Note: the PDK is modified. The flow below ran on ASAP7 with modified .lib files, in which the cells' delays, pin capacitances and power were randomly rescaled. The results are therefore not those of the original ASAP7. The other PDK files (.lef, .gds, wire RC) are unchanged.

===== config.mk =====
export PLATFORM = asap7
export DESIGN_NAME = spi_slave_gen_flat
export DESIGN_NICKNAME = d
export VERILOG_FILES = /design/src/rtl/spi_slave_gen_if.sv /design/src/rtl/spi_slave_gen.sv /design/src/flat_wrapper.sv
export SDC_FILE = /design/constraint.sdc
export NUM_CORES = 1
export LEC_CHECK = 0
export ABC_CLOCK_PERIOD_IN_PS = 1128
export BUFFER_PORTS_ARGS = -buffer_cell BUFx2_ASAP7_75t_R
export CAP_MARGIN = 20
export CORE_MARGIN = 2
export CORE_UTILIZATION = 30
export CORNER = WC
export CTS_CLUSTER_DIAMETER = 20
export DETAILED_ROUTE_END_ITERATION = 16
export PLACE_DENSITY_LB_ADDON = 0.3
export SLEW_MARGIN = 20
export SYNTH_ARGS = -nofsm -noshare
export SYNTH_HDL_FRONTEND = slang
export SYNTH_SLANG_ARGS = --single-unit
export WC_NLDM_LIB_FILES = /design/modified/asap7sc7p5t_AO_RVT_SS_nldm_211120.lib /design/modified/asap7sc7p5t_INVBUF_RVT_SS_nldm_220122.lib /design/modified/asap7sc7p5t_OA_RVT_SS_nldm_211120.lib /design/modified/asap7sc7p5t_SIMPLE_RVT_SS_nldm_211120.lib /design/modified/asap7sc7p5t_SEQ_RVT_SS_nldm_220123.lib

===== constraint.sdc =====
# times in ps, capacitances in fF
create_clock -name clk_i -period 1128 [get_ports clk_i]
set_input_delay 112.8 -clock clk_i [delete_from_list [all_inputs] [get_ports clk_i]]
set_output_delay 112.8 -clock clk_i [all_outputs]
set_load 1 [all_outputs]

===== src/rtl/spi_slave_gen_if.sv =====
// Pin-side and controller-side bundle for spi_slave_gen.
// frame_err is present only when SPI_SLV_FRAME_ERR_EN is defined.
interface spi_slave_gen_if #(
  parameter int DATA_W = 8
);
  logic              ss_n;
  logic              mosi;
  logic              miso;
  logic [DATA_W+1:0] rx_data;
  logic              rx_valid;
  logic [DATA_W-1:0] tx_data;
  logic              tx_valid;
`ifdef SPI_SLV_FRAME_ERR_EN
  logic              frame_err;
`endif

  modport slave (
    input  ss_n,
    input  mosi,
    input  tx_data,
    input  tx_valid,
`ifdef SPI_SLV_FRAME_ERR_EN
    output frame_err,
`endif
    output miso,
    output rx_data,
    output rx_valid
  );

  modport master (
    output ss_n,
    output mosi,
    output tx_data,
    output tx_valid,
`ifdef SPI_SLV_FRAME_ERR_EN
    input  frame_err,
`endif
    input  miso,
    input  rx_data,
    input  rx_valid
  );
endinterface


===== src/rtl/spi_slave_gen.sv =====
// Parametrised SPI slave: frame deserialiser, read-data serialiser, sticky read-address tracker.
// Optional abort strobe on frame_err when SPI_SLV_FRAME_ERR_EN is defined.
module spi_slave_gen #(
  parameter int DATA_W    = 8,
  parameter bit LSB_FIRST = 1'b0
) (
  input logic            clk_i,
  input logic            rst_ni,
  spi_slave_gen_if.slave spi_if
);
  localparam int FRAME_W = DATA_W + 2;
  localparam int CNT_W   = $clog2(FRAME_W);

  typedef enum logic [2:0] {IDLE, CHK_CMD, WRITE, READ_ADD, READ_DATA} state_e;
  typedef enum logic [1:0] {PH_RX, PH_WAIT, PH_TX, PH_DONE} phase_e;

  state_e             state_q, state_d;
  phase_e             phase_q, phase_d;
  logic [CNT_W-1:0]   cnt_q, cnt_d;
  logic [FRAME_W-1:0] rx_shift_q, rx_shift_d;
  logic [DATA_W-1:0]  tx_shift_q, tx_shift_d;
  logic [FRAME_W-1:0] rx_data_q, rx_data_d;
  logic               rx_valid_q, rx_valid_d;
  logic               miso_q, miso_d;
  logic               rd_addr_seen_q, rd_addr_seen_d;
  logic [FRAME_W-1:0] frame_raw, frame_in;
  logic [DATA_W-1:0]  tx_ordered;
`ifdef SPI_SLV_FRAME_ERR_EN
  logic               frame_err_q, frame_err_d;
`endif

  // The receive shifter is always MSB-first; LSB-first payloads are bit-reversed
  // on capture and on load, so the shifters themselves never change direction.
  always_comb begin
    frame_raw  = {rx_shift_q[FRAME_W-2:0], spi_if.mosi};
    frame_in   = frame_raw;
    tx_ordered = spi_if.tx_data;
    if (LSB_FIRST) begin
      for (int i = 0; i < DATA_W; i++) begin
        frame_in[i]   = frame_raw[DATA_W-1-i];
        tx_ordered[i] = spi_if.tx_data[DATA_W-1-i];
      end
    end
  end

  always_ff @(posedge clk_i or negedge rst_ni) begin
    if (!rst_ni) begin
      state_q        <= IDLE;
      phase_q        <= PH_RX;
      cnt_q          <= '0;
      rx_shift_q     <= '0;
      tx_shift_q     <= '0;
      rx_data_q      <= '0;
      rx_valid_q     <= 1'b0;
      miso_q         <= 1'b0;
      rd_addr_seen_q <= 1'b0;
`ifdef SPI_SLV_FRAME_ERR_EN
      frame_err_q    <= 1'b0;
`endif
    end else begin
      state_q        <= state_d;
      phase_q        <= phase_d;
      cnt_q          <= cnt_d;
      rx_shift_q     <= rx_shift_d;
      tx_shift_q     <= tx_shift_d;
      rx_data_q      <= rx_data_d;
      rx_valid_q     <= rx_valid_d;
      miso_q         <= miso_d;
      rd_addr_seen_q <= rd_addr_seen_d;
`ifdef SPI_SLV_FRAME_ERR_EN
      frame_err_q    <= frame_err_d;
`endif
    end
  end

  always_comb begin
    state_d        = state_q;
    phase_d        = phase_q;
    cnt_d          = cnt_q;
    rx_shift_d     = rx_shift_q;
    tx_shift_d     = tx_shift_q;
    rx_data_d      = rx_data_q;
    rx_valid_d     = 1'b0;
    miso_d         = miso_q;
    rd_addr_seen_d = rd_addr_seen_q;
`ifdef SPI_SLV_FRAME_ERR_EN
    frame_err_d    = 1'b0;
`endif
    if (state_q != IDLE && spi_if.ss_n) begin
      state_d    = IDLE;
      phase_d    = PH_RX;
      cnt_d      = '0;
      rx_shift_d = '0;
      tx_shift_d = '0;
      miso_d     = 1'b0;
`ifdef SPI_SLV_FRAME_ERR_EN
      frame_err_d = (state_q == CHK_CMD) || (phase_q != PH_DONE);
`endif
    end else begin
      case (state_q)
        IDLE: begin
          miso_d = 1'b0;
          if (!spi_if.ss_n) state_d = CHK_CMD;
        end
        CHK_CMD: begin
          cnt_d   = '0;
          phase_d = PH_RX;
          if (!spi_if.mosi)        state_d = WRITE;
          else if (rd_addr_seen_q) state_d = READ_DATA;
          else                     state_d = READ_ADD;
        end
        default: begin
          case (phase_q)
            PH_RX: begin
              rx_shift_d = frame_raw;
              if (cnt_q == CNT_W'(FRAME_W - 1)) begin
                rx_data_d  = frame_in;
                rx_valid_d = 1'b1;
                cnt_d      = '0;
                phase_d    = (state_q == READ_DATA) ? PH_WAIT : PH_DONE;
                if (state_q == READ_ADD) rd_addr_seen_d = 1'b1;
              end else begin
                cnt_d = cnt_q + 1'b1;
              end
            end
            // Loading drives the first payload bit; cnt then counts bits already out.
            PH_WAIT: begin
              if (spi_if.tx_valid) begin
                miso_d     = tx_ordered[DATA_W-1];
                tx_shift_d = tx_ordered << 1;
                cnt_d      = CNT_W'(1);
                phase_d    = PH_TX;
              end
            end
            PH_TX: begin
              miso_d     = tx_shift_q[DATA_W-1];
              tx_shift_d = tx_shift_q << 1;
              if (cnt_q == CNT_W'(DATA_W - 1)) begin
                rd_addr_seen_d = 1'b0;
                phase_d        = PH_DONE;
              end else begin
                cnt_d = cnt_q + 1'b1;
              end
            end
            default: miso_d = 1'b0;
          endcase
        end
      endcase
    end
  end

  assign spi_if.miso     = miso_q;
  assign spi_if.rx_data  = rx_data_q;
  assign spi_if.rx_valid = rx_valid_q;
`ifdef SPI_SLV_FRAME_ERR_EN
  assign spi_if.frame_err = frame_err_q;
`endif

endmodule


===== src/flat_wrapper.sv =====
// flat-port wrapper written by rule: the top's interface ports become plain ports
module spi_slave_gen_flat 
#(
  parameter int DATA_W    = 8,
  parameter bit LSB_FIRST = 1'b0
)
  (clk_i, rst_ni, spi_if_ss_n, spi_if_mosi, spi_if_tx_data, spi_if_tx_valid, spi_if_miso, spi_if_rx_data, spi_if_rx_valid);
  spi_slave_gen_if #(.DATA_W(DATA_W)) spi_if_i ();
  input logic clk_i;
  input logic rst_ni;
  input wire logic [$bits(spi_if_i.ss_n)-1:0] spi_if_ss_n;
  input wire logic [$bits(spi_if_i.mosi)-1:0] spi_if_mosi;
  input wire logic [$bits(spi_if_i.tx_data)-1:0] spi_if_tx_data;
  input wire logic [$bits(spi_if_i.tx_valid)-1:0] spi_if_tx_valid;
  output wire logic [$bits(spi_if_i.miso)-1:0] spi_if_miso;
  output wire logic [$bits(spi_if_i.rx_data)-1:0] spi_if_rx_data;
  output wire logic [$bits(spi_if_i.rx_valid)-1:0] spi_if_rx_valid;
  assign spi_if_i.ss_n = spi_if_ss_n;
  assign spi_if_i.mosi = spi_if_mosi;
  assign spi_if_i.tx_data = spi_if_tx_data;
  assign spi_if_i.tx_valid = spi_if_tx_valid;
  assign spi_if_miso = spi_if_i.miso;
  assign spi_if_rx_data = spi_if_i.rx_data;
  assign spi_if_rx_valid = spi_if_i.rx_valid;
  spi_slave_gen #(.DATA_W(DATA_W), .LSB_FIRST(LSB_FIRST)) u_core (.clk_i(clk_i), .rst_ni(rst_ni), .spi_if(spi_if_i));
endmodule

===== asap7_excerpts/config.mk =====
# From asap7/config.mk (excerpt)
# The design's config.mk overrides what is set with ?=.
export DONT_USE_CELLS          = *x1p*_ASAP7* *xp*_ASAP7*
export DONT_USE_CELLS          += SDF* ICG*
export MIN_ROUTING_LAYER       ?= M2
export MIN_CLK_ROUTING_LAYER   ?= M4
export MAX_ROUTING_LAYER       ?= M7

===== asap7_excerpts/tech.lef =====
# From asap7/lef/asap7_tech_1x_201209.lef (excerpt)
LAYER M2
  TYPE ROUTING ;
  DIRECTION HORIZONTAL ;
  WIDTH 0.018 ;
  PITCH 0.045 0.036 ;
END M2
LAYER M3
  TYPE ROUTING ;
  DIRECTION VERTICAL ;
  PITCH 0.036 ;
  WIDTH 0.018 ;
END M3
LAYER M4
  TYPE ROUTING ;
  DIRECTION HORIZONTAL ;
  PITCH 0.048 ;
  WIDTH 0.024 ;
END M4
LAYER M5
  TYPE ROUTING ;
  DIRECTION VERTICAL ;
  PITCH 0.048 ;
  WIDTH 0.024 ;
END M5
LAYER M6
  TYPE ROUTING ;
  DIRECTION HORIZONTAL ;
  PITCH 0.064 ;
  WIDTH 0.032 ;
END M6
LAYER M7
  TYPE ROUTING ;
  DIRECTION VERTICAL ;
  PITCH 0.064 ;
  WIDTH 0.032 ;
  TYPE ROUTING ;
  DIRECTION VERTICAL ;
END M7
# From asap7/lef/asap7sc7p5t_28_R_1x_220121a.lef (excerpt)
SITE asap7sc7p5t
  CLASS CORE ;
  SIZE 0.054 BY 0.270 ;
END asap7sc7p5t

===== asap7_excerpts/setRC.tcl =====
# From asap7/setRC.tcl (excerpt)
# Resistance in kohm and capacitance in fF, per um of wire. Final timing uses extracted values instead.
set_layer_rc -layer M2 -resistance 4.62311E-02 -capacitance 1.84542E-01
set_layer_rc -layer M3 -resistance 3.63251E-02 -capacitance 1.53955E-01
set_layer_rc -layer M4 -resistance 2.03083E-02 -capacitance 1.89434E-01
set_layer_rc -layer M5 -resistance 1.93005E-02 -capacitance 1.71593E-01
set_layer_rc -layer M6 -resistance 1.18619E-02 -capacitance 1.76146E-01
set_layer_rc -layer M7 -resistance 1.25311E-02 -capacitance 1.47030E-01
set_wire_rc -signal -resistance 3.23151E-02 -capacitance 1.73323E-01
set_wire_rc -clock -resistance 5.13971E-02 -capacitance 1.44549E-01

===== asap7_excerpts/modified/cells.lib =====
/* modified .lib: these are not the original PDK's values */
/* Excerpt of the modified library that the flow read. It holds, for a selection of cell families,
   the type with the most instances after synthesis. It also covers part of the worst setup path
   after synthesis. Delay tables are given for some arcs of that path, cut to the rows and columns
   near its slews and loads. Of an arc's conditions, only those that set its delay on the path are
   kept. The other tables are samples, cut to their first index points. Units and nominal
   conditions, the same in each file, are given once. Everything else is left out. */
/* /design/modified/asap7sc7p5t_AO_RVT_SS_nldm_211120.lib (modified) */
library (asap7sc7p5t_AO_RVT_SS_nldm_211120) {
  delay_model : table_lookup;
  capacitive_load_unit (1,ff);
  leakage_power_unit : "1pW";
  time_unit : "1ps";
  voltage_unit : "1V";
  nom_voltage : 0.63;
  lu_table_template (delay_template_7x7_x1) {
    variable_1 : input_net_transition;
    variable_2 : total_output_net_capacitance;
  }
  cell (AO21x1_ASAP7_75t_R) {
    area : 0.08748;
    leakage_power () {
      value : 1132.85;
    }
    pin (Y) {
      direction : output;
      function : "(A1 * A2) + (B)";
      timing () {
        related_pin : "B";
        timing_sense : positive_unate;
        timing_type : combinational;
        when : "(!A1 * A2)";
        cell_fall (delay_template_7x7_x1) {
          index_1 ("20, 40");
          index_2 ("0.72, 1.44, 2.88");
          values ( \
            "54.7941, 62.0681, 74.5241", \
            "62.1836, 69.4614, 81.9571" \
          );
        }
      }
    }
    pin (A1) {
      direction : input;
      capacitance : 0.632842;
    }
    pin (A2) {
      direction : input;
      capacitance : 0.64975;
    }
    pin (B) {
      direction : input;
      capacitance : 0.650843;
    }
  }
}
/* /design/modified/asap7sc7p5t_INVBUF_RVT_SS_nldm_220122.lib (modified) */
library (asap7sc7p5t_INVBUF_RVT_SS_nldm_211120) {
  lu_table_template (delay_template_7x7_x1) {
    variable_1 : input_net_transition;
    variable_2 : total_output_net_capacitance;
  }
  cell (BUFx2_ASAP7_75t_R) {
    area : 0.0729;
    leakage_power () {
      value : 1074.96;
    }
    pin (Y) {
      direction : output;
      function : "A";
      timing () {
        related_pin : "A";
        timing_sense : positive_unate;
        timing_type : combinational;
        cell_fall (delay_template_7x7_x1) {
          index_1 ("20, 40, 80");
          index_2 ("1.44, 2.88, 5.76");
          values ( \
            "52.0743, 59.4191, 71.9014", \
            "63.1829, 70.5399, 82.9726", \
            "80.716, 88.5606, 101.472" \
          );
        }
      }
    }
    pin (A) {
      direction : input;
      capacitance : 0.460915;
    }
  }
  cell (INVx1_ASAP7_75t_R) {
    area : 0.04374;
    leakage_power () {
      value : 530.369;
    }
    pin (Y) {
      direction : output;
      function : "!A";
      timing () {
        related_pin : "A";
        timing_sense : negative_unate;
        timing_type : combinational;
        cell_rise (delay_template_7x7_x1) {
          index_1 ("5, 10, 20");
          index_2 ("0.72, 1.44");
          values ( \
            "13.513, 19.8877", \
            "15.9195, 22.3381", \
            "20.6856, 27.2392" \
          );
        }
      }
    }
    pin (A) {
      direction : input;
      capacitance : 0.497739;
    }
  }
}
/* /design/modified/asap7sc7p5t_OA_RVT_SS_nldm_211120.lib (modified) */
library (asap7sc7p5t_OA_RVT_SS_nldm_211120) {
  lu_table_template (delay_template_7x7_x1) {
    variable_1 : input_net_transition;
    variable_2 : total_output_net_capacitance;
  }
  power_lut_template (power_template_7x7_x1) {
    variable_1 : input_transition_time;
    variable_2 : total_output_net_capacitance;
  }
  cell (OA211x2_ASAP7_75t_R) {
    area : 0.11664;
    leakage_power () {
      value : 1279.49;
    }
    pin (Y) {
      direction : output;
      function : "(A1 * B * C) + (A2 * B * C)";
      timing () {
        related_pin : "A2";
        timing_sense : positive_unate;
        timing_type : combinational;
        cell_fall (delay_template_7x7_x1) {
          index_1 ("20, 40");
          index_2 ("1.44, 2.88");
          values ( \
            "58.7471, 65.5805", \
            "65.2397, 72.0724" \
          );
        }
      }
      internal_power () {
        related_pin : "C";
        when : "(!A1 * A2 * B)";
        rise_power (power_template_7x7_x1) {
          index_1 ("5, 10");
          index_2 ("1.44, 2.88");
          values ( \
            "0.145646, 0.149463", \
            "0.144961, 0.148789" \
          );
        }
      }
    }
    pin (A1) {
      direction : input;
      capacitance : 0.38464;
    }
    pin (A2) {
      direction : input;
      capacitance : 0.409193;
    }
    pin (B) {
      direction : input;
      capacitance : 0.310201;
    }
    pin (C) {
      direction : input;
      capacitance : 0.318883;
    }
  }
}
/* /design/modified/asap7sc7p5t_SIMPLE_RVT_SS_nldm_211120.lib (modified) */
library (asap7sc7p5t_SIMPLE_RVT_SS_nldm_211120) {
  lu_table_template (delay_template_7x7_x1) {
    variable_1 : input_net_transition;
    variable_2 : total_output_net_capacitance;
  }
  power_lut_template (power_template_7x7_x1) {
    variable_1 : input_transition_time;
    variable_2 : total_output_net_capacitance;
  }
  cell (AND2x2_ASAP7_75t_R) {
    area : 0.08748;
    leakage_power () {
      value : 1422.83;
    }
    pin (Y) {
      direction : output;
      function : "(A * B)";
      timing () {
        related_pin : "A";
        timing_sense : positive_unate;
        timing_type : combinational;
        cell_rise (delay_template_7x7_x1) {
          index_1 ("5, 10");
          index_2 ("1.44, 2.88");
          values ( \
            "30.3148, 36.3933", \
            "31.8425, 37.9179" \
          );
        }
      }
    }
    pin (A) {
      direction : input;
      capacitance : 0.416171;
    }
    pin (B) {
      direction : input;
      capacitance : 0.456061;
    }
  }
  cell (NAND2x1_ASAP7_75t_R) {
    area : 0.08748;
    leakage_power () {
      value : 652.736;
    }
    pin (Y) {
      direction : output;
      function : "(!A) + (!B)";
      timing () {
        related_pin : "A";
        timing_sense : negative_unate;
        timing_type : combinational;
        cell_rise (delay_template_7x7_x1) {
          index_1 ("40, 80");
          index_2 ("1.44, 2.88, 5.76");
          values ( \
            "35.4718, 45.908, 65.7846", \
            "47.9817, 61.3924, 82.4995" \
          );
        }
      }
      internal_power () {
        related_pin : "B";
        rise_power (power_template_7x7_x1) {
          index_1 ("5, 10");
          index_2 ("0.72, 1.44");
          values ( \
            "0.165672, 0.170854", \
            "0.158868, 0.165357" \
          );
        }
      }
    }
    pin (A) {
      direction : input;
      capacitance : 0.989642;
    }
    pin (B) {
      direction : input;
      capacitance : 0.989155;
    }
  }
  cell (NOR2x1_ASAP7_75t_R) {
    area : 0.08748;
    leakage_power () {
      value : 649.214;
    }
    pin (Y) {
      direction : output;
      function : "(!A * !B)";
      timing () {
        related_pin : "B";
        timing_sense : negative_unate;
        timing_type : combinational;
        cell_fall (delay_template_7x7_x1) {
          index_1 ("20, 40, 80, 160");
          index_2 ("0.72, 1.44, 2.88");
          values ( \
            "14.6863, 18.3169, 25.0879", \
            "19.5678, 24.5116, 32.2332", \
            "26.4992, 33.4597, 44.0561", \
            "36.5168, 46.011, 60.9433" \
          );
        }
      }
    }
    pin (A) {
      direction : input;
      capacitance : 1.08124;
    }
    pin (B) {
      direction : input;
      capacitance : 1.099;
    }
  }
  cell (OR4x1_ASAP7_75t_R) {
    area : 0.10206;
    leakage_power () {
      value : 619.77;
    }
    pin (Y) {
      direction : output;
      function : "(A) + (B) + (C) + (D)";
      timing () {
        related_pin : "A";
        timing_sense : positive_unate;
        timing_type : combinational;
        cell_rise (delay_template_7x7_x1) {
          index_1 ("5, 10, 20");
          index_2 ("0.72, 1.44");
          values ( \
            "17.2065, 21.5622", \
            "18.8792, 23.2357", \
            "22.0352, 26.4007" \
          );
        }
      }
    }
    pin (A) {
      direction : input;
      capacitance : 0.46535;
    }
    pin (B) {
      direction : input;
      capacitance : 0.428299;
    }
    pin (C) {
      direction : input;
      capacitance : 0.424917;
    }
    pin (D) {
      direction : input;
      capacitance : 0.440955;
    }
  }
  cell (TIEHIx1_ASAP7_75t_R) {
    area : 0.04374;
    leakage_power () {
      value : 0.631971;
    }
    pin (H) {
      direction : output;
      function : "1";
    }
  }
  cell (XNOR2x2_ASAP7_75t_R) {
    area : 0.16038;
    leakage_power () {
      value : 1738.38;
    }
    pin (Y) {
      direction : output;
      function : "(A * B) + (!A * !B)";
      timing () {
        related_pin : "A";
        timing_sense : positive_unate;
        timing_type : combinational;
        when : "B";
        cell_rise (delay_template_7x7_x1) {
          index_1 ("5, 10");
          index_2 ("1.44, 2.88");
          values ( \
            "38.3488, 45.4261", \
            "39.9403, 47.0201" \
          );
        }
      }
    }
    pin (A) {
      direction : input;
      capacitance : 0.893169;
    }
    pin (B) {
      direction : input;
      capacitance : 0.850203;
    }
  }
}
/* /design/modified/asap7sc7p5t_SEQ_RVT_SS_nldm_220123.lib (modified) */
library (asap7sc7p5t_SEQ_RVT_SS_nldm_220123) {
  lu_table_template (delay_template_7x7) {
    variable_1 : input_net_transition;
    variable_2 : total_output_net_capacitance;
  }
  power_lut_template (passive_power_template_7x1) {
    variable_1 : input_transition_time;
  }
  cell (DFFASRHQNx1_ASAP7_75t_R) {
    area : 0.37908;
    leakage_power () {
      value : 2322.55;
    }
    pin (QN) {
      direction : output;
      function : "IQN";
      timing () {
        related_pin : "CLK";
        timing_sense : non_unate;
        timing_type : rising_edge;
        cell_fall (delay_template_7x7) {
          index_1 ("5, 10, 20");
          index_2 ("1.44, 2.88, 5.76");
          values ( \
            "94.1833, 109.089, 130.666", \
            "96.1292, 111.038, 132.6", \
            "99.9912, 114.905, 136.477" \
          );
        }
      }
    }
    pin (CLK) {
      direction : input;
      capacitance : 0.460021;
      internal_power () {
        when : "(!D * !RESETN * !SETN * !QN)";
        rise_power (passive_power_template_7x1) {
          index_1 ("5, 10, 20");
          values ( \
            "0.165569, 0.164343, 0.162401" \
          );
        }
      }
    }
    pin (D) {
      direction : input;
      capacitance : 0.55948;
    }
    pin (RESETN) {
      direction : input;
      capacitance : 0.746267;
    }
    pin (SETN) {
      direction : input;
      capacitance : 1.08799;
    }
    ff (IQN,IQNN) {
      clear : "!SETN";
      clocked_on : "CLK";
      next_state : "!D";
      preset : "!RESETN";
    }
  }
}

# results with the modified .lib
# Cells and area after synthesis, for the excerpt's cell types

Instances and area:

| library cell     | count | total area (um^2) |
|---|---|---|
| DFFASRHQNx1      | 38    | 14.405 |
| NAND2x1          | 31    | 2.712 |
| INVx1            | 31    | 1.356 |
| BUFx2            | 22    | 1.604 |
| OA211x2          | 18    | 2.100 |
| AO21x1           | 17    | 1.487 |
| AND2x2           | 8     | 0.700 |
| NOR2x1           | 8     | 0.700 |
| OR4x1            | 3     | 0.306 |
| XNOR2x2          | 1     | 0.160 |
| TIEHIx1          | 1     | 0.044 |
| other types (19) | 52    | 5.919 |
| all cells        | 230   | 31.493 |

# Slew, load and delay along the worst setup path after synthesis

Ideal clock, no wire load.

Kind: reg-to-reg
Clock arrival at the launching flip-flop: 0.0 ps

Arc by arc:

| library cell | arc     | transitions | slew at the input (ps) | fanout | load capacitance (fF) | cell delay (ps) |
|---|---|---|---|---|---|---|
| DFFASRHQNx1  | CLK->QN | rise->fall  | 0.0                    | 3      | 1.68                  | 94.8 |
| BUFx3        | A->Y    | fall->fall  | 49.8                   | 10     | 6.14                  | 78.2 |
| NAND2x1      | A->Y    | fall->rise  | 44.9                   | 4      | 3.72                  | 53.7 |
| BUFx3        | A->Y    | rise->rise  | 73.4                   | 10     | 7.66                  | 89.9 |
| NOR2x1       | B->Y    | rise->fall  | 68.7                   | 1      | 0.65                  | 23.9 |
| AO21x1       | B->Y    | fall->fall  | 23.0                   | 1      | 0.41                  | 52.8 |
| OA211x2      | A2->Y   | fall->fall  | 20.9                   | 1      | 0.46                  | 54.4 |
| BUFx2        | A->Y    | fall->fall  | 21.9                   | 1      | 0.55                  | 48.6 |

Arrival time: 496.1 ps
Data required time: 1114.4 ps
Slack: 618.3 ps

# results with the modified .lib
==> results.ini <==
[synthesis]
synthFlopType=DFFASRHQNx1
synth_cells=230
syn-cell-area_sq_um=31.5
synth_most_common_cell=DFFASRHQNx1
synth_largest_area_cell=DFFASRHQNx1
synthTopCellsByArea=DFFASRHQNx1 46%, NAND2x1 8.6%, OA211x2 6.7%
yosys-top-cells-count=38 x DFFASRHQNx1, 31 x INVx1, 31 x NAND2x1, 22 x BUFx2, 18 x OA211x2
ys_ff_latch=38
syn_avg_cell_area_sq_um=0.137
synthArstFlopShare_pct=100
ys_seq_area_share_pct=45.7
synthDistinctLibCells=30
yosysTopAreaCellShare_pct=45.7
yosys_warnings=1

[floorplan]
dieArea_sq_um=203
die_h_microns=14.2
pin_count=25
num_rows=37
initial_core_util_pct=31.1
die_w_microns=14.2
core_sq_um=101

[power]
totalPowerFinal_mw=0.0585
ir_worst_vdd_mv=0.588
power.static_leakage_nw=203
powerDensity_nw_per_um2=1660

[run_status]
status=finished, final reports clean

[layout]
n_antenna_cell=0
drive_above_1_share_pct=29.3
areaGrowthSynthToFinish_pct=12.3
nets=285
fillers=508
fin_cells=347

[grt]
grt_pass1_wl_microns=904
grt_max_degree=29
first_global_vias=1917
grt_overflow=0
grt_usage_pct=3.46

[sta]
slew_headroom_pct=29.7
setup_viol=0
min_period_over_period_pct=54.2
tightest_slew_ps=225
post-route-min-period_ps=611
finalClockSkew_ps=13.8
slew_viol_final=0
fmax_mhz=1640
fin_tns_setup_ps=0
rsz0062_at_grt=false
hold_viol_final=0

[placement]
dp_cells=337
hpwl_microns=414
gp_congestion=0.542
port_buffers=24

[detailed_routing]
routed_via_density=5.94
drcViolationCount=0
wl_per_cell_microns=1.60
routed_wl_microns=554
antenna_left=0
initialDrtViolationCount=69
dr_total_vias=2060
first_pass_iters=3

[cts]
cts.sinks=38
clk_latency_ps=135
cts-root-buf=BUFx2
cts_resized=0
cts_tree=built
cts_made_buffers=5
clk_pin_slew_ps=93
cts_buffer_depth=2
htreeDepth=2

[worst_setup_path]
crit_required_ps=1233
critPathArrivalTime_ps=717
critPathLaunchType=flop
path_max_fanout=21
crit_type=reg -> reg
crit_path_end_kind=flop

[run]
cap_violations=0

[min_path]
hp-class=in -> reg

placed cells by master (no fill, tap or decap):
| master | synthesis | final |
|---|---|---|
| AND4x1 | 3 | 3 |
| AO221x1 | 1 | 1 |
| XNOR2x2 | 1 | 1 |
| OA21x2 | 11 | 11 |
| NAND2x1 | 31 | 31 |
| NAND2x2 | 1 | 1 |
| OR3x1 | 2 | 2 |
| AND4x2 | 1 | 1 |
| BUFx3 | 5 | 3 |
| AOI21x1 | 3 | 3 |
| OR2x2 | 1 | 1 |
| AOI211x1 | 2 | 2 |
| NAND3x1 | 2 | 2 |
| AO21x2 | 1 | 1 |
| OR2x6 | 1 | 1 |
| BUFx2 | 22 | 30 |
| INVx3 | 1 | 2 |
| INVx1 | 31 | 31 |
| OA211x2 | 18 | 18 |
| AND3x1 | 6 | 6 |
| TIEHIx1 | 1 | 38 |
| AND2x2 | 8 | 8 |
| AO21x1 | 17 | 17 |
| INVx5 | 0 | 1 |
| DFFASRHQNx1 | 38 | 38 |
| AO32x1 | 7 | 7 |
| NOR2x1 | 8 | 8 |
| OAI21x1 | 1 | 1 |
| OR4x1 | 3 | 3 |
| INVx2 | 0 | 1 |
metrics by stage:
step,setup slack (ps),utilization [%],hold WS [ps],cell area (sq um)
after CTS,509,34.8,3.08,35.3
after global placement,534,34.1,110,34.6
after global routing,490,34.9,18.7,35.4
final,517,34.9,27.8,35.4
after detailed placement,526,34.1,110,34.6
after floorplan,618,-,83.1,33.1
flip-flops by register name, indices dropped and copies added (netlist names):
| name | count |
|---|---|
| u_core.spi_if.rx_data | 10 |
| u_core.rx_shift_q | 9 |
| u_core.tx_shift_q | 7 |
| u_core.cnt_q | 4 |
| u_core.state_q | 3 |
| u_core.phase_q | 2 |
| u_core.rd_addr_seen_q | 1 |
| u_core.spi_if.miso | 1 |
| u_core.spi_if.rx_valid | 1 |
where the power goes:
part	leakage, nW	switching (mW)	internal, mW
logic	154	0.00928	0.00870
registers	43.6	0.00407	0.0210
clock network	5.34	0.0111	0.00417
total	203	0.0244	0.0339
critical path, stage by stage, from the launching register on:
cell,delay (ps)
DFFASRHQNx1,157
NAND2x2,70
AND3x1,113
AND3x1,63
BUFx3,98
AO21x1,79
path summary, 6_finish.rpt:
path | start | to | slack [ps] | cells after the start
worst min register to register | u_core.rx_shift_q[1]$_DFFE_PN0P_ | u_core.spi_if.rx_data[2]$_DFFE_PN0P_ | 107 | 2
worst max register to register | u_core.state_q[2]$_DFFE_PN0P_ | u_core.spi_if.rx_data[0]$_DFFE_PN0P_ | 517 | 5
worst max-delay path | u_core.state_q[2]$_DFFE_PN0P_ | u_core.spi_if.rx_data[0]$_DFFE_PN0P_ | 517 | 5
min in group asynchronous | rst_ni | u_core.spi_if.rx_data[8]$_DFFE_PN0P_ | 42 | 3
worst min-delay path | spi_if_ss_n | u_core.state_q[0]$_DFFE_PN0P_ | 28 | 2
max in group asynchronous | rst_ni | u_core.state_q[2]$_DFFE_PN0P_ | 878 | 4
area by class of cell:
| class | count | area [sq um] | share of cell area (%) |
|---|---|---|---|
| Clock buffer | 5 | 0.365 | 1.03 |
| Clock inverter | 3 | 0.233 | 0.660 |
| Inverter | 32 | 1.43 | 4.04 |
| Multi-Input combinational cell | 129 | 13.0 | 36.8 |
| Sequential cell | 38 | 14.4 | 40.7 |
| Tap cell | 74 | 2.16 | 6.10 |
| Tie cell | 38 | 1.66 | 4.70 |
| Timing Repair Buffer | 28 | 2.08 | 5.90 |
metal layers:
layer	track usage (%)	routed length, microns	vias to the layer above
M3	6.65	264	99
M6	0	0	0
M2	7.68	235	1153
M7	0	0	-
M4	1.58	39	15
M5	1.03	16	0
M1	-	-	793
logic make-up after synthesis:
kind of cell | after synthesis | synth area share, %
compound gates | 61 | 20.9
xor+xnor | 1 | 0.509
buf+inv | 62 | 12.8
flops | 38 | 45.7
other cells | 1 | 0.139
simple gates | 67 | 19.9
what timing repair did:
item,4_1_cts,5_1_grt
hold endpoints to repair,10,10
setup endpoints to repair,0,0
hold buffers,1,1
setup buffers,0,0
Note: power is estimated with default switching activity, not from simulation.
